### src/rtl/dma_bus_arbiter.sv
// rtl/dma_bus_arbiter.sv - DMA command issue, bus request/grant handshake and completion tracking
//
// Ports:
//   CLK          system clock, all state updates on the rising edge
//   reset_n      asynchronous active-low reset
//   dev_ready    device holds a block ready (sampled only in IDLE)
//   cpu_mem_busy CPU owns the memory bus this cycle (blocks a new grant)
//   BR           bus request from the DMA engine
//   dma_done     DMA completion level; only its rising edge completes a grant
//   irq_ack      CPU acknowledge, clears dma_irq and dma_err
//   cmd          one-cycle DMA start pulse
//   BG           bus grant to the DMA, doubles as CPU stall/tristate enable
//   dma_irq      sticky completion interrupt
//   dma_err      sticky watchdog-timeout flag
//   xfer_count   completed-transfer counter, wraps
//   busy         high whenever the FSM is not IDLE

module dma_bus_arbiter #(
  parameter int COUNT_W = 8,
  parameter int TIMEOUT = 32
) (
  input  logic               CLK,
  input  logic               reset_n,
  input  logic               dev_ready,
  input  logic               cpu_mem_busy,
  input  logic               BR,
  input  logic               dma_done,
  input  logic               irq_ack,
  output logic               cmd,
  output logic               BG,
  output logic               dma_irq,
  output logic               dma_err,
  output logic [COUNT_W-1:0] xfer_count,
  output logic               busy
);

  // TIMEOUT is limited to 255, so an 8-bit grant timer always suffices.
  localparam int         TIMER_W    = 8;
  localparam logic [7:0] TIMER_LAST = 8'(TIMEOUT - 1);

  typedef enum logic [2:0] {
    IDLE     = 3'd0,
    CMD      = 3'd1,
    WAIT_BUS = 3'd2,
    GRANT    = 3'd3,
    RELEASE  = 3'd4
  } state_t;

  state_t               state;
  state_t               state_nxt;
  logic [TIMER_W-1:0]   timer;
  logic [TIMER_W-1:0]   timer_nxt;
  logic                 done_q;
  logic                 done_evt;
  logic                 dma_irq_nxt;
  logic                 dma_err_nxt;
  logic [COUNT_W-1:0]   xfer_count_nxt;

  // A dma_done level left over from an earlier transfer must not complete
  // the current grant, so only a fresh rising edge counts.
  assign done_evt = dma_done & ~done_q;

  always_ff @(posedge CLK or negedge reset_n) begin
    if (!reset_n) begin
      state      <= IDLE;
      timer      <= '0;
      done_q     <= 1'b0;
      dma_irq    <= 1'b0;
      dma_err    <= 1'b0;
      xfer_count <= '0;
    end else begin
      state      <= state_nxt;
      timer      <= timer_nxt;
      done_q     <= dma_done;
      dma_irq    <= dma_irq_nxt;
      dma_err    <= dma_err_nxt;
      xfer_count <= xfer_count_nxt;
    end
  end

  always_comb begin
    state_nxt      = state;
    timer_nxt      = '0;
    // Acknowledge clears both flags; a set in the same cycle overrides below.
    dma_irq_nxt    = dma_irq & ~irq_ack;
    dma_err_nxt    = dma_err & ~irq_ack;
    xfer_count_nxt = xfer_count;

    case (state)
      IDLE: begin
        if (dev_ready) begin
          state_nxt = CMD;
        end
      end

      CMD: begin
        state_nxt = WAIT_BUS;
      end

      WAIT_BUS: begin
        // Grant only in a gap between CPU memory accesses.
        if (BR && !cpu_mem_busy) begin
          state_nxt = GRANT;
        end
      end

      GRANT: begin
        timer_nxt = timer + 8'd1;
        // Completion takes priority over a watchdog expiry in the same cycle.
        if (done_evt) begin
          state_nxt      = RELEASE;
          timer_nxt      = '0;
          xfer_count_nxt = xfer_count + 1'b1;
          dma_irq_nxt    = 1'b1;
        end else if (timer == TIMER_LAST) begin
          state_nxt   = RELEASE;
          timer_nxt   = '0;
          dma_err_nxt = 1'b1;
        end
      end

      RELEASE: begin
        if (!BR) begin
          state_nxt = IDLE;
        end
      end

      default: begin
        state_nxt = IDLE;
      end
    endcase
  end

  // Pure state decodes, so reset drops BG without waiting for a clock edge.
  assign cmd  = (state == CMD);
  assign BG   = (state == GRANT);
  assign busy = (state != IDLE);

endmodule

### config.mk
export PLATFORM = ihp-sg13g2
export DESIGN_NAME = dma_bus_arbiter
export DESIGN_NICKNAME = d
export VERILOG_FILES = /design/src/rtl/dma_bus_arbiter.sv
export SDC_FILE = /design/constraint.sdc
export NUM_CORES = 1
export LEC_CHECK = 0
export BUFFER_PORTS_ARGS = -buffer_cell sg13g2_buf_2
export CAP_MARGIN = 20
export CORE_MARGIN = 17
export CORE_UTILIZATION = 29
export CTS_CLUSTER_SIZE = 7
export DETAILED_ROUTE_END_ITERATION = 7
export PLACE_DENSITY = 0.47
export SLEW_MARGIN = 20
export SYNTH_ARGS = -nofsm -noshare
export SYNTH_HDL_FRONTEND = slang
export SYNTH_SLANG_ARGS = --single-unit
### constraint.sdc
create_clock -name CLK -period 1 [get_ports CLK]
set_clock_uncertainty 0.1 [all_clocks]
set_input_delay 0.2 -clock CLK [delete_from_list [all_inputs] [get_ports CLK]]
set_output_delay 0.2 -clock CLK [all_outputs]
set_load 0.01 [all_outputs]
# == Word level (Yosys, flattened, before mapping) ==
# Cells that the tools add are included.
# op_classes
add_sub_neg,2
bitwise_logic,5
eq_ne,9
muxes,14
n_reduce_logical,6
# op_table
cell,n
$mux 8,3
$add 8x1->8 const B,2
$mux 3,5
$pmux 3 s5,1
$eq 8x5->1 const B,1
$eq 3x2->1 const B,2
$ne 2x2->1 const B,3
$mux 1,5
$reduce_and 4->1,1
$and 1x1->1,3
$eq 3x1->1 const B,1
$eq 3x3->1 const B,1
$logic_not 3->1,1
$ne 3x1->1 const B,1
$reduce_bool 3->1,1
$not 1->1,2
$reduce_and 2->1,1
$logic_and 1x1->1,1
$logic_not 1->1,1
# totals
output_inout_bits,13
elab_cells,42
in_bits,7
register_bits,22

# == Logic depth before layout (Yosys ltp) ==
# Gate-level depths: netlist of the first run.
# logic_depth
ltp_word,5
depth_mapped,6
ltp_nobuf,4

# == Worst setup path after synthesis of the first run ==
# Ideal clock, no wire load.
# synth_timing
kind,register to register
start,register state[2]
end,register xfer_count[7]
period_less_slack_ps,1035
setup_time_ps,123
t_required_ps,777
path_stages_with_launch,6
path_buffers,1
path_slack_ps,-35
arrival_time_ps,812
cell_sequence,dfrbpq_1 nand3b_1 buf_4 nor4_2 nand3_1 xnor2_1
# synth_between
elab_chain_len,2
# synth_rtl
element,line_no,text
start: declaration,49,state_t state;
start signal: assignment,72,state <= state_nxt;
$eq 3x2->1,89,case (state)
$reduce_and 2->1 (no source line),--,
end signal: assignment,77,xfer_count <= xfer_count_nxt;
end: declaration,33,"output logic [COUNT_W-1:0] xfer_count,"
# No other way between the ends.
# A chain may end at the register's enable or synchronous reset.

# == Worst setup path after layout of the first run ==
# Same ends and word-level chain as after synthesis.

==> summary.md, run 1 <==
| Metric | Value |
|---|---|
| Final ANT Viol Nets | 0 |
| Core Box Area | 0.00595 sq mm |
| Well Taps | 0 |
| Max Buffers Root-to-Sink | 2 |
| Register area share after synthesis | 0.594 |
| Final hold viol count | 0 |
| Fill cells | 390 |
| Synthesized Nets | 99 |
| Gp weighted congestion | 0.468 |
| Post-Layout Cell Count | 147 |
| Clk slew on worst S/H paths | 40 ps |
| Fin nets | 154 |
| Dpl hpwl | 2220 um |
| Syn-to-layout area delta | 32.5% |
| Leakage power | 231 nW |
| Worst slack, placed | -57.0 ps |
| Outcome | completed |
| Min-Delay Path Class | primary input to register |
| RSZ-0062 raised after global routing | true |
| Ys Warns | 1 |
| Pwr dens | 1060 mW/mm^2 |
| Yosys top cell area share | 0.594 |
| Worst setup EP type | register |
| Slowest cell on crit path | dfrbpq_2 |
| WHS | 74.2 ps |
| CP max stage delay | 180 ps |
| DRT Wirelength | 2950 um |
| GRT Util Overall | 0.0349 |
| Rows | 20 |
| CTS tree | done |
| Top Ports | 20 |
| Syn Std Cell Area | 0.00181 sq mm |
| Max Fclk | 1000 MHz |
| # placed instances | 131 |
| CP Max Fanout | 6 |
| Vias in the first global route | 838 |
| # setup viols final | 0 |
| Wire length per cell | 20.1 um |
| Crit path cell chain | nand3b_1 > buf_4 > nor4_2 > nand3_1 > xnor2_1 |
| Detailed Route Iter0 Violations | 13 |
| Clk sinks | 22 |
| Power, Total | 2.54 mW |
| H-Tree Depth | 2 |
| CP required | 970 ps |
| Area leader, netlist | dfrbpq_1 |
| Finished Core Util | 0.404 |
| Worst path arrival time | 970 ps |
| DRC viols | 0 |
| Vias per cell | 5.20 |
| DR vias | 764 |
| N_diodes | 0 |
| GRT Residual Overflow | 0 |
| Max_cap viols | 0 |
| CTS buffer count | 5 |
| First-pass GRT wire length | 4780 um |
| Port bufs | 19 |
| Final worst slack | 2.45 ps |
| Worst slew margin | 0.934 |
| Max-fanout violation count | 0 |
| Worst VDD drop | 3100 uV |
| Largest net degree at the start of global routing | 9 |
| Root Driver | buf_4 |
| First-pass iteration count of the detailed router | 4 |
| Initial antenna violation count | 0 |
| Setup Crit Path Kind | register to register |
| Minimum clock period | 998 ps |
| Cell count after synthesis | 92 |
| Synth top area cells | dfrbpq_1, xor2_1, xnor2_1, nor2_1, nand2b_1 |
| Element type at the critical path start | register |
| Share of layout cells above drive strength 1 | 0.333 |
| Slew Limit Fails | 0 |
| Syn_area_per_cell | 19.7 sq um |
| Flops & latches, synth | 22 |
| Die Footprint | 0.0128 sq mm |
| Chip height | 113 um |
| Worst-skew pair later-pin latency | 190 ps |
| Die W | 113 um |
| Unique masters post-synth | 24 |
| Initial cell density of the core | 0.305 |
| Fin crit share | 0.998 |
| Worst-Margin Slew | 165 ps |
worst max-delay path, delay by kind of cell, from the launching register on:
kind	cells	cell delay (ps)
simple gates	3	380
xor+xnor	1	110
buf+inv	1	110
flops	1	180
where the power goes:
group          total [mW]  internal [mW]  switching (mW)
Sequential           1.45           1.40          0.0515
Combinational       0.710          0.397           0.313
Clock               0.380          0.190           0.190
flip-flops by register name, indices dropped and copies added, names as in the netlist:
| signal | count |
|---|---|
| timer | 8 |
| xfer_count | 8 |
| state | 3 |
| dma_err | 1 |
| dma_irq | 1 |
| done_q | 1 |
per-layer routing:
| metal | vias up | wire length [um] | share of wire | GRT usage |
|---|---|---|---|---|
| Metal2 | 330 | 1650 | 0.56 | 0.0897 |
| Metal1 | 431 | - | - | - |
| Metal3 | 3 | 1280 | 0.43 | 0.0542 |
| Metal5 | - | 0 | 0 | 0 |
| Metal4 | 0 | 30 | 0.010 | 0 |
cell type report:
cell class	instances	area [sq um]	share of cell area
clock inverters	2	10.9	0.00453
clock buffers	5	72.6	0.0302
multi-input cells	65	728	0.303
flip-flops and latches	22	1080	0.451
repair buffers	50	483	0.201
inverters	3	27.2	0.0113
through the flow:
stage | TNS, ps | instance area [sq um]
after global placement | -10.2 | 2160
after global routing | -362 | 2400
after floorplan | -2.72 | 1820
after CTS | -16.6 | 2310
final | 0 | 2400
after detailed placement | -132 | 2160
cells in the final DEF, fill, tap and decap left out:
master,netlist,routed
nor2b_1,1,1
mux2_1,1,1
buf_2,0,22
nand2b_2,1,2
nor3_2,0,2
inv_4,0,2
nand2_1,7,7
or2_1,1,1
xnor2_1,7,7
nand2b_1,6,5
buf_8,0,4
and4_2,0,1
nand3_1,3,3
nand4_1,2,2
nor4_2,1,1
o21ai_1,3,3
nor2_2,0,4
a22oi_1,2,2
nand3b_1,2,2
and3_1,1,1
xor2_1,8,8
or2_2,1,1
inv_1,3,3
nor2_1,13,9
buf_4,2,7
buf_1,0,22
a21o_1,1,1
dfrbpq_1,22,19
dfrbpq_2,0,3
a21oi_1,1,1
kinds of logic after synthesis:
kind of cell,Yosys count,share of synthesized area
AND/OR/NAND/NOR,42,0.212
flip-flops,22,0.594
XOR/XNOR,15,0.120
AO/OA/AOI/OAI,7,0.0390
buffers and inverters,5,0.0250
multiplexers,1,0.0100
worst paths after layout:
check / start / to / slack, ps / cells past startpoint
max in group asynchronous: reset_n / xfer_count[4] / 440 / 2
worst min-delay path: dma_done / done_q / 70 / 2
worst max register to register: state[2] / xfer_count[7] / 2 / 5
min in group asynchronous: reset_n / timer[3] / 150 / 1
worst min register to register: dma_err / dma_err / 190 / 2
worst max-delay path: state[2] / xfer_count[7] / 2 / 5
Yosys cell counts:
library cell  count
or2_2             1
and4_1            1
xor2_1            8
a21oi_1           1
nand3b_1          2
dfrbpq_1         22
nand2b_2          1
nor2b_1           1
a22oi_1           2
o21ai_1           3
nand4_1           2
nand3_1           3
nor2_1           13
inv_1             3
mux2_1            1
xnor2_1           7
nor3_1            2
nand2b_1          6
buf_4             2
nor4_2            1
and3_1            1
nand2_1           7
or2_1             1
a21o_1            1
repair_timing:
| item | 4_1_cts | 5_1_grt |
|---|---|---|
| resized for setup | 9 | 12 |
| endpoints found under the setup margin | 3 | 18 |
| hold buffers | 0 | 0 |
| endpoints found under the hold margin | 0 | 0 |
| setup buffers | 3 | 7 |
| pin swaps | 1 | 7 |
No activity file was read; power rests on OpenSTA's default activity.
==> inputs of run 2 (changes only) <==
Settings changed: RECOVER_POWER from default to 25.
==> summary.md, run 2 (synthesis gave the netlist of run 1 again) <==
| Metric | Value |
|---|---|
| Min-Delay Path Class | primary input to register (unchanged) |
| Die W | 113 um (unchanged) |
| CTS tree | done (unchanged) |
| Clk slew on worst S/H paths | 40 ps (about the same) |
| DR vias | 763 (was 764) |
| DRC viols | 0 (unchanged) |
| Worst-skew pair later-pin latency | 190 ps (about the same) |
| Fin nets | 154 (unchanged) |
| RSZ-0062 raised after global routing | true (unchanged) |
| Multi-input gate area | 728 sq um (unchanged) |
| Max Fclk | 1000 MHz (unchanged) |
| Gp weighted congestion | 0.468 (unchanged) |
| Clk sinks | 22 (unchanged) |
| CTS Hold Buffers Added | 0 (unchanged) |
| Top Ports | 20 (unchanged) |
| DRT Wirelength | 2960 um (was 2950 um) |
| Final ANT Viol Nets | 0 (unchanged) |
| Worst slack, placed | -57.0 ps (unchanged) |
| Rows | 20 (unchanged) |
| GRT Residual Overflow | 0 (unchanged) |
| Syn-to-layout area delta | 31.9% (was 32.5%) |
| Initial antenna violation count | 0 (unchanged) |
| Port bufs | 19 (unchanged) |
| Max-fanout violation count | 0 (unchanged) |
| Dpl hpwl | 2220 um (unchanged) |
| Pwr dens | 1060 mW/mm^2 (about the same) |
| Minimum clock period | 998 ps (about the same) |
| Outcome | completed (unchanged) |
| Most frequent cells in the layout | buf_1, buf_2, dfrbpq_1 (was buf_2, buf_1, dfrbpq_1) |
| # setup viols final | 0 (unchanged) |
| Core Box Area | 0.00595 sq mm (unchanged) |
| Final hold viol count | 0 (unchanged) |
| Worst-Margin Slew | 234 ps (was 165 ps) |
| Element type at the critical path start | register (unchanged) |
| Largest net degree at the start of global routing | 9 (unchanged) |
| Chip height | 113 um (unchanged) |
| Setup Crit Path Kind | register to register (unchanged) |
| Max_cap viols | 0 (unchanged) |
| Worst slew margin | 0.907 (was 0.934) |
| N_diodes | 0 (unchanged) |
| Most common cell after layout, fill and taps aside | buf_1 |
| Fin crit share | 0.998 (about the same) |
| Worst VDD drop | 3100 uV (about the same) |
| Fill cells | 391 (was 390) |
| Top Registers | timer: 8 flops, xfer_count: 8 flops, state: 3 flops (unchanged) |
| CP required | 970 ps (about the same) |
| Register area | 0.00108 sq mm (unchanged) |
| Worst setup EP type | register (unchanged) |
| Die Footprint | 0.0128 sq mm (unchanged) |
| Final worst slack | 2.45 ps (about the same) |
| Max Buffers Root-to-Sink | 2 (unchanged) |
| Initial cell density of the core | 0.305 (unchanged) |
| WHS | 78.0 ps (was 74.2 ps) |
| Share of layout cells above drive strength 1 | 0.313 (was 0.333) |
| First-pass iteration count of the detailed router | 3 (was 4) |
| Root Driver | buf_4 (unchanged) |
| CP Max Fanout | 6 (unchanged) |
| Wire length per cell | 20.1 um (about the same) |
| First-pass GRT wire length | 4780 um (unchanged) |
| Leakage power | 231 nW (about the same) |
| CTS buffer count | 5 (unchanged) |
| GRT Util Overall | 0.0349 (unchanged) |
| Worst path arrival time | 970 ps (about the same) |
| H-Tree Depth | 2 (unchanged) |
| Slew Limit Fails | 0 (unchanged) |
| Vias per cell | 5.19 (was 5.20) |
| Vias in the first global route | 838 (unchanged) |
| Power, Total | 2.54 mW (about the same) |
| Well Taps | 0 (unchanged) |
| Detailed Route Iter0 Violations | 13 (unchanged) |
[run 2: cell types whose count changed in the layout (fill, tap and decap cells not counted)]
cell,delta
buf_1,+3
buf_2,-2
buf_4,-1
[run 2: area by class of cell]
type,count,share of cell area
Multi-Input combinational cell,65,0.304
Clock buffer,5,0.0303
Inverter,3,0.0114
Timing Repair Buffer,50,0.197
Sequential cell,22,0.453
Clock inverter,2,0.00455
[run 2: metrics by stage]
stage          setup TNS (ps)  utilization  cell area, sq um  instances
4_1_cts                 -16.6        0.388              2310        141
3_5_place_dp             -132        0.362              2160        131
2_1_floorplan           -2.72            -              1820         92
6_report                    0        0.402              2390        147
3_3_place_gp            -10.2        0.362              2160        131
5_1_grt                  -362        0.402              2390        147
[run 2: where the power goes]
group	total (mW)	internal (mW)	switching, mW
Combinational	0.708	0.395	0.313
Sequential	1.45	1.40	0.0516
Clock	0.380	0.190	0.189
Total	2.54	1.98	0.554
[run 2: critical path, cell delays in order, from the launching register on]
cell and delay (ps):
dfrbpq_2 180, nand3b_1 100, buf_4 110, nor4_2 160
nand3_1 120, xnor2_1 110
[run 2: final timing paths]
kind	from	end	slack [ps]	depth (start not counted)
setup / recovery	state[2]	xfer_count[7]	2	5
hold / removal	dma_done	done_q	80	2
setup reg to reg	state[2]	xfer_count[7]	2	5
hold reg to reg	dma_err	dma_err	190	2
max in group asynchronous	reset_n	state[2]	260	2
min in group asynchronous	reset_n	timer[3]	230	1
[run 2: timing repair]
action                     in CTS  in global routing
gates resized for setup         9                 12
setup buffers                   3                  7
pin swaps                       1                  7
gates cloned                    0                  0
setup endpoints to repair       3                 18
[run 2: metal layers]
metal / up-vias / wire, um / global-route usage
Metal1: 431 / - / -
Metal2: 332 / 1700 / 0.0897
Metal3: 0 / 1260 / 0.0542
Metal4: 0 / 0 / 0
Metal5: - / 0 / 0
